===== src/rtl/teamd_serial_rx_controller.sv =====
// Receive sequencer for the TEAMD async serial line: start detect, 3-sample vote, shift strobes, stop check.
// Latency: 2-cycle input synchronizer; each result is registered one cycle after its third vote sample.
// Backpressure: none; the shift register must accept every ShiftEn strobe, and Enable low aborts at once.
module teamd_serial_rx_controller #(
    parameter int OVERSAMPLE = 16,
    parameter int DATA_BITS  = 7
) (
    input  logic CLK,
    input  logic RESET,
    input  logic Rx,
    input  logic Enable,
    output logic ShiftEn,
    output logic ShiftData,
    output logic iLoad,
    output logic FrameErr,
    output logic Busy
);

    localparam int MID = OVERSAMPLE / 2;
    localparam int TW  = $clog2(OVERSAMPLE);
    localparam int BW  = $clog2(DATA_BITS + 1);

    localparam logic [TW-1:0] T_ONE   = TW'(1);
    localparam logic [TW-1:0] T_MIDM1 = TW'(MID - 1);
    localparam logic [TW-1:0] T_MID   = TW'(MID);
    localparam logic [TW-1:0] T_MIDP1 = TW'(MID + 1);
    localparam logic [TW-1:0] T_LAST  = TW'(OVERSAMPLE - 1);
    localparam logic [BW-1:0] B_LAST  = BW'(DATA_BITS - 1);

    typedef enum logic [2:0] {
        S_IDLE,
        S_START,
        S_DATA,
        S_STOP,
        S_BREAK
    } state_t;

    state_t        state;
    logic [TW-1:0] tick;
    logic [BW-1:0] bit_cnt;
    logic          rx_m;
    logic          rx_s;
    logic          samp_a;
    logic          samp_b;
    logic          vote;

    // Two-flop synchronizer; resets to the idle (high) line level so reset never looks like a start bit
    always_ff @(posedge CLK or posedge RESET) begin
        if (RESET) begin
            rx_m <= 1'b1;
            rx_s <= 1'b1;
        end else begin
            rx_m <= Rx;
            rx_s <= rx_m;
        end
    end

    // 2-of-3 vote across ticks MID-1, MID and the current MID+1 sample
    assign vote = (samp_a & samp_b) | (samp_a & rx_s) | (samp_b & rx_s);

    // Frame sequencer with registered strobes; outputs default low so every pulse is one cycle wide
    always_ff @(posedge CLK or posedge RESET) begin
        if (RESET) begin
            state     <= S_IDLE;
            tick      <= '0;
            bit_cnt   <= '0;
            samp_a    <= 1'b1;
            samp_b    <= 1'b1;
            ShiftEn   <= 1'b0;
            ShiftData <= 1'b0;
            iLoad     <= 1'b0;
            FrameErr  <= 1'b0;
            Busy      <= 1'b0;
        end else begin
            ShiftEn   <= 1'b0;
            ShiftData <= 1'b0;
            iLoad     <= 1'b0;
            FrameErr  <= 1'b0;
            if (!Enable) begin
                state   <= S_IDLE;
                tick    <= '0;
                bit_cnt <= '0;
                Busy    <= 1'b0;
            end else begin
                if (tick == T_MIDM1) samp_a <= rx_s;
                if (tick == T_MID)   samp_b <= rx_s;
                case (state)
                    S_IDLE: begin
                        // this cycle is tick 0 of the start bit
                        if (!rx_s) begin
                            state <= S_START;
                            tick  <= T_ONE;
                            Busy  <= 1'b1;
                        end
                    end
                    S_START: begin
                        if (tick == T_MIDP1 && vote) begin
                            state <= S_IDLE;
                            tick  <= '0;
                            Busy  <= 1'b0;
                        end else if (tick == T_LAST) begin
                            state   <= S_DATA;
                            tick    <= '0;
                            bit_cnt <= '0;
                        end else begin
                            tick <= tick + 1'b1;
                        end
                    end
                    S_DATA: begin
                        if (tick == T_MIDP1) begin
                            ShiftEn   <= 1'b1;
                            ShiftData <= vote;
                        end
                        if (tick == T_LAST) begin
                            tick <= '0;
                            if (bit_cnt == B_LAST) state <= S_STOP;
                            else                   bit_cnt <= bit_cnt + 1'b1;
                        end else begin
                            tick <= tick + 1'b1;
                        end
                    end
                    S_STOP: begin
                        // early return to idle lets a back-to-back start be caught without a gap
                        if (tick == T_MIDP1) begin
                            tick    <= '0;
                            bit_cnt <= '0;
                            if (vote) begin
                                iLoad <= 1'b1;
                                state <= S_IDLE;
                                Busy  <= 1'b0;
                            end else begin
                                FrameErr <= 1'b1;
                                state    <= S_BREAK;
                            end
                        end else begin
                            tick <= tick + 1'b1;
                        end
                    end
                    S_BREAK: begin
                        // a line held low must not re-trigger frames
                        if (rx_s) begin
                            state <= S_IDLE;
                            Busy  <= 1'b0;
                        end
                    end
                    default: begin
                        state <= S_IDLE;
                        tick  <= '0;
                        Busy  <= 1'b0;
                    end
                endcase
            end
        end
    end

endmodule


===== config.mk =====
export PLATFORM = asap7
export DESIGN_NAME = teamd_serial_rx_controller
export DESIGN_NICKNAME = d
export VERILOG_FILES = /design/src/rtl/teamd_serial_rx_controller.sv
export SDC_FILE = /design/constraint.sdc
export NUM_CORES = 1
export LEC_CHECK = 0
export BUFFER_PORTS_ARGS = -buffer_cell BUFx4_ASAP7_75t_R
export CAP_MARGIN = 20
export CORE_MARGIN = 2
export CORE_UTILIZATION = 63
export CORNER = TC
export DETAILED_ROUTE_END_ITERATION = 10
export PLACE_DENSITY_LB_ADDON = 0.05
export SLEW_MARGIN = 15
export SYNTH_ARGS = -nofsm -noshare
export SYNTH_HDL_FRONTEND = slang
export SYNTH_SLANG_ARGS = --single-unit

===== constraint.sdc =====
# times in ps, capacitances in fF
create_clock -name CLK -period 450 [get_ports CLK]
set_input_delay 67.5 -clock CLK [delete_from_list [all_inputs] [get_ports CLK]]
set_output_delay 67.5 -clock CLK [all_outputs]
set_load 2 [all_outputs]

# == Word-level counts from Yosys, hierarchy flattened ==
# Index checks and enable logic that the tools add are counted.
# classes
add_sub_neg,2
n_mul,0
div_mod_pow,0
magnitude_cmp,0
n_eq_ne,23
shifts,0
n_mux,44
n_bitwise,5
reduce_logical,8
# op_table
operator,count
two-way mux 3 bit,15
"!= test 3 bit, second input constant",10
two-way mux 1 bit,20
two-way mux 4 bit,5
case mux 4 bit (5 select lines),1
AND reduction 6 bit,3
case mux 3 bit (5 select lines),1
"equality test 4 bit, second input constant",3
case mux 3 bit (3 select lines),1
"equality test 3 x 2 -> 1 bit, second input constant",2
"equality test 3 bit, second input constant",2
AND reduction 2 bit,3
case mux 1 bit (5 select lines),1
"adder 4 x 1 -> 4 bit, second input constant",1
"equality test 4 x 3 -> 1 bit, second input constant",1
"!= test 2 bit, second input constant",2
"!= test 4 x 1 -> 1 bit, second input constant",1
"!= test 4 bit, second input constant",1
"adder 3 x 1 -> 3 bit, second input constant",1
bitwise AND 1 bit,3
"equality test 3 x 1 -> 1 bit, second input constant",1
zero test 3 bit,1
bitwise OR 1 bit,2
logical AND 1 bit,1
# word_totals
reg_bits,19
latch_bits,0
mem_bits_rw,0
romBits,0
in_bits,4
output_inout_bits,5
memories,0

# == Depth between registers and ports, before layout ==
# Gate-level depths: netlist of run 1.
# depth
depth_word,7
mapped_depth,6

# == Worst setup path before layout of run 1 ==
# Ideal clock, no wire load.
# synth_timing
kind,register -> register
from,register tick[0]
to,register state[0]
arrival_ps,265.6
required_time_ps,425.3
slack_ps,159.7
stages_incl_launch_ff,7
period_less_slack_ps,290.3
cell_sequence,DFFASRHQNx1 > BUFx6f > OR4x2 > OR4x1 > AO221x2 > OR4x1 > OAI21x1
# synth_via
elab_chain_len,5
elab_cells_between_ends,10
classes_between,5 x eq/ne; 3 x mux; 2 x reduce/logical
# synth_rtl
item,line_no,rtl
"start, declared",39,logic [TW-1:0] tick;
"start signal, assigned",106,tick <= tick + 1'b1;
"start signal, assigned",119,tick <= tick + 1'b1;
"start signal, assigned",136,tick <= tick + 1'b1;
equality test 4 bit,"97, 124",
logical AND 1 bit,97,if (tick == T_MIDP1 && vote) begin
two-way mux 3 bit,97,
case mux 3 bit (5 select lines),87,case (state)
two-way mux 3 bit,79,if (!Enable) begin
"end signal, assigned",80,state <= S_IDLE;
"end signal, assigned",91,state <= S_START;
"end signal, assigned",98,state <= S_IDLE;
"end, declared",38,state_t state;
# Several ways; a longest one is shown, not always the timed one.
# A chain may end at the register's enable or synchronous reset.

# == Final worst setup path of run 1 ==
# layout_timing
from,register tick[2]
to,register state[0]
# Same word-level chain as after synthesis.

==> impl_metrics.tcl, run 1 <==
set metrics [dict create \
    grt_pass1_vias 1068 \
    finalWirelength_um 273 \
    grt_max_degree 20 \
    drv_cap 0 \
    cts.path.max_buffers 2 \
    fp.dieW_um 9.111 \
    grt_overflow 0 \
    critPathRequiredTime_ps 477 \
    grt_usage 0.04531 \
    slew_headroom 0.4858 \
    hp-class "in -> reg" \
    fin_crit_ps 308.6 \
    skew_ps 4.196 \
    cts_root_buf "BUFx2" \
    cts_resized 0 \
    post-cts-setup-buffers 0 \
    core_um2 24.41 \
    netlist_top_cells_area "DFFASRHQNx1 (44%), AND3x1 (4.8%), INVx1 (4.8%), OR4x1 (4.3%), NAND2x1 (4.3%)" \
    port_buffers 8 \
    worst_slack_ps 141.4 \
    ir_drop_mv 3.922 \
    core.rowCount 18 \
    fin_nets 149 \
    outcome "finished, final reports clean" \
    p_leak_nw 12.46 \
    cts_tree "built" \
    wl_m3_um 136 \
    antenna_left 0 \
    first_pass_iters 4 \
    wl_per_cell_um 1.517 \
    cp_max_fo 7 \
    clk_latency_ps 46 \
    yosysTopAreaCell "DFFASRHQNx1" \
    rsz0062_at_grt "no" \
    syn_area_per_cell_um2 0.1372 \
    pin_count 9 \
    cp.arrival_ps 336 \
    ys_seq_area_frac 0.4376 \
    vias 1159 \
    start_util 0.6744 \
    die_h_um 9.111 \
    drc 0 \
    yosysWarnings 1 \
    placed_area_um2 18.53 \
    viasPerCell 6.439 \
    h-tree-depth 1 \
    m2Wirelength_um 98 \
    synth_seq_cells 19 \
    tightestPinTransition_ps 164.5 \
    finalHoldViolations 0 \
    ctsHoldBuffers 0 \
    clock.fmax_ghz 3.241 \
    drive_gt1_frac 0.2500 \
    die_area_um2 83.01 \
    routabilityCongestion 0.5113 \
    start_kind "flip-flop" \
    synthCells 120 \
    clkTransAtPathRegs_ps 30 \
    fin_crit_sh 0.6857 \
    synth.distinct_cells 28 \
    fin_area_um2 18.82 \
    setup_viol 0 \
    area_growth_pct 14.35 \
    clock_sinks 19 \
    numCtsBuffers 3 \
    slew_violations 0 \
    grt_pass1_wl_um 479 \
    dp.final_hpwl_um 212.1 \
    p_per_area_nw_per_um2 8381 \
    drtIter0Drc 54 \
    setup_tns_ps 0 \
    dp_slack_ps 142.6 \
    m4_length_um 34 \
    synth_area_um2 16.46 \
    synth_top_area_frac 0.4376 \
    critPathKind "reg -> reg" \
    endpoint_kind "flip-flop" \
    antenna_cells 0 \
]
## placed cells by master (no fill, tap or decap), drive strengths merged, types with 2 or more instances in the layout
master | Yosys | routed
AND2 | 6 | 6
AND3 | 10 | 10
AND4 | 5 | 5
AO21 | 2 | 2
AO221 | 5 | 5
AOI21 | 4 | 4
BUF | 6 | 12
DFFASRHQN | 19 | 19
INV | 19 | 19
NAND2 | 8 | 8
NOR2 | 5 | 5
OA21 | 5 | 5
OA211 | 3 | 3
OAI21 | 2 | 2
OR2 | 2 | 2
OR3 | 6 | 6
OR4 | 8 | 8
TIEHI | 1 | 19
## path summary, 6_finish.rpt
| check | cells past startpoint | slack, ps | start | end |
|---|---|---|---|---|
| max | 5 | 141 | tick[2] | state[0] |
| min | 1 | 26 | Rx | rx_m |
| max reg2reg | 5 | 141 | tick[2] | state[0] |
| min reg2reg | 1 | 46 | rx_m | rx_s |
| max in group asynchronous | 2 | 313 | RESET | rx_m |
| min in group asynchronous | 2 | 63 | RESET | ShiftEn |
## critical path, cell delays in order, from the launching register on
cell	delay [ps]
DFFASRHQNx1	88
OR4x2	65
OR4x1	41
AO221x2	43
OR4x1	43
OAI21x1	10
## layer usage
| layer | GRT usage | part of all wire | vias to the layer above |
|---|---|---|---|
| M5 | 0.01538 | 0.018 | 0 |
| M2 | 0.1028 | 0.36 | 624 |
| M4 | 0.01569 | 0.12 | 7 |
| M6 | 0 | 0 | 0 |
| M7 | 0 | 0 | - |
| M1 | - | - | 443 |
| M3 | 0.08697 | 0.50 | 85 |
## power by group
| part | internal, mW | leakage (nW) | switching [mW] | total, mW |
|---|---|---|---|---|
| registers | 0.0492 | 3.02 | 0.0151 | 0.0643 |
| logic | 0.0326 | 9.17 | 0.0371 | 0.0698 |
| clock network | 0.00908 | 0.273 | 0.0147 | 0.0237 |
| total | 0.0909 | 12.5 | 0.0669 | 0.158 |
## flip-flops by register name (all words and copies together) (netlist names)
register   count
FrameErr       1
ShiftEn        1
iLoad          1
rx_m           1
samp_b         1
bit_cnt        3
rx_s           1
samp_a         1
ShiftData      1
tick           4
Busy           1
state          3
## synthesized netlist by cell type
library cell and instances:
AND2x2 6, AND3x1 9, AND3x2 1, AND4x1 4, AND4x2 1, AO211x2 1
AO21x1 2, AO221x1 4, AO221x2 1, AOI211x1 1, AOI21x1 4, BUFx2 4
BUFx6f 2, DFFASRHQNx1 19, INVx1 18, INVx2 1, MAJx2 1, NAND2x1 8
NOR2x1 5, OA211x2 3, OA21x2 5, OAI21x1 2, OR2x2 2, OR3x1 6
OR4x1 7, OR4x2 1, TIEHIx1 1, XOR2x2 1
## per-stage QoR
step           cells  hold WS, ps  power (mW)  utilization
6_report         180        25.80      0.1578       0.7712
3_5_place_dp     176        47.95      0.1346       0.7593
4_1_cts          180        24.54      0.1579       0.7712
3_3_place_gp     176        46.99      0.1331       0.7593
5_1_grt          180        21.54      0.1641       0.7712
2_1_floorplan    138        46.63      0.1316            -
## logic make-up (layout without fill, tap and decap cells)
logic type	count (synthesis)	after routing	synth area share
AOI/OAI and AO/OA	23	23	0.1754
other	1	19	0.002657
xor gates and xnor gates	1	1	0.009743
DFF	19	19	0.4376
adders and majority gates	1	1	0.007972
buffers and inverters	25	31	0.08680
and+or+nand+nor	50	50	0.2799
## layout make-up
type,instances,area (um^2)
multi-input cells,75,7.786
flip-flops and latches,19,7.203
fillers,138,5.584
well taps,36,1.050
inverters,19,0.8456
tie cells,19,0.8311
repair buffers,8,0.8165
clock buffers,4,0.2916
Power figures use the tool's default switching activity.
==> run 2, diff against run 1 <==
CORE_UTILIZATION = 59   (was 63)
clock period = 300 ps   (was 450 ps; I/O delays follow)
==> run 2 against run 1 <==
Compared with the run above:
- first-iteration DRC count shrank 48%
- register-to-register slack lost 110 ps
- design area grew 5.5%
- flip-flop and latch count is the same
- final cell count grew 6.7%
- total power grew 58%
- combinational power grew 86%
- sequential power grew 31%
- critical path depth is the same
- non-clock buffer count grew 12
- utilization grew 1.7 points
==> impl_metrics.tcl, run 2 (same netlist as run 1, synthesis figures left out) <==
set metrics [dict create \
    outcome "finished, final reports clean" \
    fin_crit_sh 0.8955 \
    clock_sinks 19 \
    drtIter0Drc 28 \
    setup_tns_ps 0 \
    cp.arrival_ps 297 \
    port_buffers 8 \
    start_util 0.6534 \
    viasPerCell 6.188 \
    worst_slack_ps 31.34 \
    slowest_stage "DFFASRHQNx1" \
    slew_violations 0 \
    grt_usage 0.04085 \
    cts.path.max_buffers 2 \
    fp.dieW_um 9.282 \
    dp.final_hpwl_um 229.9 \
    drv_cap 0 \
    p_per_area_nw_per_um2 12550 \
    antenna_cells 0 \
    multi_input_comb_area_um2 7.786 \
    critPathRequiredTime_ps 328 \
    cts_root_buf "BUFx2" \
    critPathKind "reg -> reg" \
    regMostFlops "tick" \
    crit_family "simple AND/OR/NAND/NOR gates" \
    wl_per_cell_um 1.458 \
    die_area_um2 86.16 \
    grt_max_degree 12 \
    die_h_um 9.282 \
    first_pass_iters 4 \
    clock.fmax_ghz 3.722 \
    h-tree-depth 1 \
    fillers 125 \
    skew_ps 3.365 \
    vias 1188 \
    slew_headroom 0.7346 \
    numCtsBuffers 3 \
    grt_pass1_wl_um 464 \
    finalHoldViolations 0 \
    ctsHoldBuffers 0 \
    antenna_left 0 \
    clkTransAtPathRegs_ps 30 \
    drc 0 \
    cpPeakStageDelay_ps 67 \
    start_kind "flip-flop" \
    area_growth_pct 20.64 \
    grt_overflow 0 \
    setup_viol 0 \
    grt_pass1_vias 1076 \
    post-cts-setup-buffers 0 \
    fin_nets 161 \
    cts_resized 0 \
    routabilityCongestion 0.5199 \
    core_um2 25.19 \
    p_leak_nw 14.22 \
    core.rowCount 18 \
    endpoint_kind "flip-flop" \
    register_area_um2 7.203 \
    clk_latency_ps 45 \
    dp_slack_ps 32.28 \
    reg.largest.list "tick: 4 flops, bit_cnt: 3 flops, state: 3 flops" \
    largest_reg_flops 4 \
    drive_gt1_frac 0.3077 \
    pin_count 9 \
    cp_max_fo 4 \
    fin_crit_ps 268.7 \
    mostFrequentLayoutCells "DFFASRHQNx1 (19), TIEHIx1 (19), INVx1 (18)" \
    tightestPinTransition_ps 84.92 \
    finalWirelength_um 280 \
    hp-class "in -> async" \
    critPathBufInv 0 \
    rsz0062_at_grt "no" \
    ir_drop_mv 6.871 \
    cts_tree "built" \
    path_common_cell "OR4x1" \
    path_cells "OR4x2, OR4x1, AO221x2, OR4x1, OAI21x1" \
]
[run 2: final timing paths]
path	end	startpoint	slack, ps	cells after the start
setup / recovery	state[0]	tick[2]	31	5
hold / removal	tick[0]	RESET	18	2
setup reg to reg	state[0]	tick[2]	31	5
hold reg to reg	rx_s	rx_m	47	1
max in group asynchronous	state[1]	RESET	213	3
min in group CLK	rx_m	Rx	20	2
[run 2: where the power goes]
part / switching [mW] / internal (mW)
registers: 0.0109 / 0.0737
clock network: 0.0214 / 0.0136
logic: 0.0702 / 0.0596
total: 0.102 / 0.147
[run 2: per-stage QoR]
| step | hold WS (ps) | util | total power, mW | area (um^2) | std cells |
|---|---|---|---|---|---|
| CTS | 1.711 | 0.7853 | 0.2497 | 19.79 | 191 |
| global placement | 48.87 | 0.7737 | 0.2128 | 19.49 | 187 |
| finish | 18.23 | 0.7882 | 0.2493 | 19.86 | 192 |
| floorplan | 34.62 | - | 0.1974 | 17.25 | 138 |
| detailed placement | 48.23 | 0.7737 | 0.2151 | 19.49 | 187 |
| global route | 16.16 | 0.7882 | 0.2598 | 19.86 | 192 |
[run 2: routing by layer]
| metal | part of all wire | wire (um) | vias up | track usage |
|---|---|---|---|---|
| M1 | - | - | 467 | - |
| M2 | 0.35 | 97 | 634 | 0.08802 |
| M3 | 0.50 | 141 | 78 | 0.08185 |
| M4 | 0.12 | 34 | 9 | 0.01443 |
| M5 | 0.021 | 6 | 0 | 0.01414 |
| M6 | 0 | 0 | 0 | 0 |
| M7 | 0 | 0 | - | 0 |
[run 2: cell type report]
cell class / count / area share
repair buffers: 20 / 0.09325
well taps: 36 / 0.05286
tie cells: 19 / 0.04185
multi-input cells: 75 / 0.3921
clock buffers: 4 / 0.01468
inverters: 19 / 0.04258
flip-flops and latches: 19 / 0.3627
[run 2: worst register-to-register path: stages (launching register included)]
cell and delay [ps]:
DFFASRHQNx1 67, OR4x2 50, OR4x1 38, AO221x2 43
OR4x1 44, OAI21x1 10
==> run 3, diff against run 2 <==
ABC_AREA = 1   (was unset)
CORE_ASPECT_RATIO = 2   (was unset)
CORE_UTILIZATION = 40   (was 59)
==> run 3 against run 2 <==
Compared with the run above:
- maximum frequency up 1.8%
- flip-flop and latch count unchanged
- hold slack worse by 0.92 ps
- final cell count up 36%
- register-to-register slack better by 5 ps
- via count up 7.7%
- clock power up 39%
- die area up 53%
- sequential share of layout area down 8.0 points
- clock skew up 0.51 ps
- worst setup slack better by 4.8 ps
- critical path type unchanged
==> impl_metrics.tcl, run 3 <==
set metrics [dict create \
    drtIter0Drc 20 \
    final_core_util 0.4967 \
    drv_cap 0 \
    synth_comb_area_leader "simple AND/OR/NAND/NOR gates" \
    fin_cells 261 \
    grt_pass1_wl_um 649 \
    synth_area_um2 21.49 \
    p_total_mw 0.3095 \
    clock.fmax_ghz 3.790 \
    synth_top_area_frac 0.3351 \
    intPower_mw 0.1581 \
    synth_flop_cell "DFFASRHQNx1" \
    slew_violations 0 \
    yosys.area_share.adder 0 \
    synthSimpleGateAreaFrac 0.3670 \
    die_h_um 14.37 \
    dp.final_hpwl_um 352.5 \
    antenna_cells 0 \
    netlist_top_cells_count "INVx1 (23), DFFASRHQNx1 (19), OAI21x1 (16)" \
    clock_sinks 19 \
    critPathKind "reg -> reg" \
    cts.path.max_buffers 2 \
    mostFrequentLayoutCells "INVx1 (23), DFFASRHQNx1 (19), TIEHIx1 (19)" \
    fin_crit_ps 263.9 \
    place_inst 256 \
    ir_drop_mv 3.705 \
    swShare 0.4889 \
    switchingPower_mw 0.1513 \
    synthXorXnorAreaFrac 0.007463 \
    setup_tns_ps 0 \
    cts_tree "built" \
    synthCells 155 \
    cp_max_fo 5 \
    drive_gt1_frac 0.2888 \
    reg.largest.list "tick: 4 flops, bit_cnt: 3 flops, state: 3 flops" \
    seq_power_share 0.294 \
    post-cts-setup-buffers 0 \
    reg2reg_slack_ps 36 \
    wl_per_cell_um 1.513 \
    holdPathStages 2 \
    die_area_um2 131.9 \
    start_util 0.4193 \
    worstRegToRegCells 6 \
    fin_crit_sh 0.8796 \
    core_um2 51.25 \
    cts_root_buf "BUFx2" \
    area_growth_pct 18.45 \
    grt_overflow 0 \
    drc 0 \
    clk_latency_ps 47 \
    mostFrequentLayoutCell "INVx1" \
    h-tree-depth 1 \
    r2r_start "tick[1]" \
    largest_reg_flops 4 \
    endpoint_kind "flip-flop" \
    port_buffers 8 \
    clkTransAtPathRegs_ps 35 \
    ys_seq_area_frac 0.3351 \
    core.rowCount 37 \
    synth.distinct_cells 30 \
    tightestPinTransition_ps 97.70 \
    hold-path-endpoint "rx_m" \
    p_leak_nw 17.84 \
    antenna_left 0 \
    combPwrFrac 0.548 \
    worstHoldStart "Rx" \
    outcome "finished, final reports clean" \
    grt_max_degree 12 \
    yosysMostFrequentCell "INVx1" \
    first_pass_iters 2 \
    synth_compound_area_frac 0.1649 \
    fin_nets 192 \
    grt_pass1_vias 1320 \
    cp.arrival_ps 295 \
    setup_viol 0 \
    start_kind "flip-flop" \
    syn_area_per_cell_um2 0.1387 \
    viasPerCell 4.900 \
    regMostFlops "tick" \
    vias 1279 \
    slew_headroom 0.6947 \
    fp.dieW_um 9.183 \
    yosysTopAreaCell "DFFASRHQNx1" \
    synthArstFlopShare 1.000 \
    routabilityCongestion 0.5273 \
    hold_ws_ps 17.32 \
    synth_seq_cells 19 \
    grt_usage 0.03891 \
    power.share.clock 0.158 \
    rsz0062_at_grt "no" \
    hp-class "in -> reg" \
    yosysWarnings 1 \
    critPathRequiredTime_ps 331 \
    numCtsBuffers 3 \
    skew_ps 3.873 \
    p_per_area_nw_per_um2 12160 \
    r2r-end "bit_cnt[0]" \
    netlist_top_cells_area "DFFASRHQNx1 (34%), OAI21x1 (8.7%), NAND2x1 (6.1%), NOR2x1 (5.7%), NAND3x1 (5.2%)" \
    finalWirelength_um 395 \
    pin_count 9 \
    finalHoldViolations 0 \
]
run 3: metal layers:
metal  share of wire  global-route usage  routed length [um]
M4             0.025            0.007225                  10
M3              0.67              0.1032                 265
M5             0.023             0.01290                   9
M2              0.28             0.05953                 110
M6                 0                   0                   0
M7                 0                   0                   0
run 3: cells by family after synthesis:
family	after synthesis
AO/OA/AOI/OAI	31
XOR/XNOR	1
buffers and inverters	34
flip-flops	19
other	1
AND/OR/NAND/NOR	69
run 3: power by group through the flow:
stage	combinational, mW	sequential (mW)	clock [mW]
floorplan	0.162	0.0872	0
global placement	0.169	0.0926	0
detailed placement	0.170	0.0932	0
CTS	0.171	0.0911	0.0499
global route	0.179	0.0920	0.0531
finish	0.170	0.0910	0.0488
run 3: worst max path at each step:
stage | start | to | slack [ps]
after global routing | tick[1] | bit_cnt[0] | 25
after floorplan | state[2] | bit_cnt[0] | 37
after global placement | state[1] | bit_cnt[1] | 39
final | tick[1] | bit_cnt[0] | 36
after detailed placement | state[1] | bit_cnt[1] | 37
after CTS | rx_s | state[1] | 36
run 3: metrics by stage:
stage | setup slack (ps) | instance area [um^2]
2_1_floorplan | 37.25 | 22.28
3_3_place_gp | 39.35 | 24.96
3_5_place_dp | 37.25 | 24.96
4_1_cts | 36.24 | 25.46
5_1_grt | 24.93 | 25.46
6_report | 36.12 | 25.46
run 3: layout make-up:
cell class                      instances  area, um^2
Inverter                               31       2.012
Clock buffer                            4      0.4228
Multi-Input combinational cell        101       11.59
Tap cell                               74       2.158
Timing Repair Buffer                   13       1.239
Sequential cell                        19       7.203
Tie cell                               19      0.8311
Fill cell                             298       25.79
run 3: worst max-delay path, cell delays in order (launching register included):
cell and delay, ps:
DFFASRHQNx1 81, NOR2x2 29, NAND3x1 32, INVx1 23
OAI21x1 39, NOR3x1 32, NOR2x2 12
run 3: what timing repair did:
item	4_1_cts	5_1_grt
gates resized for setup	0	0
hold buffers	1	0
endpoints found under the hold margin	1	0
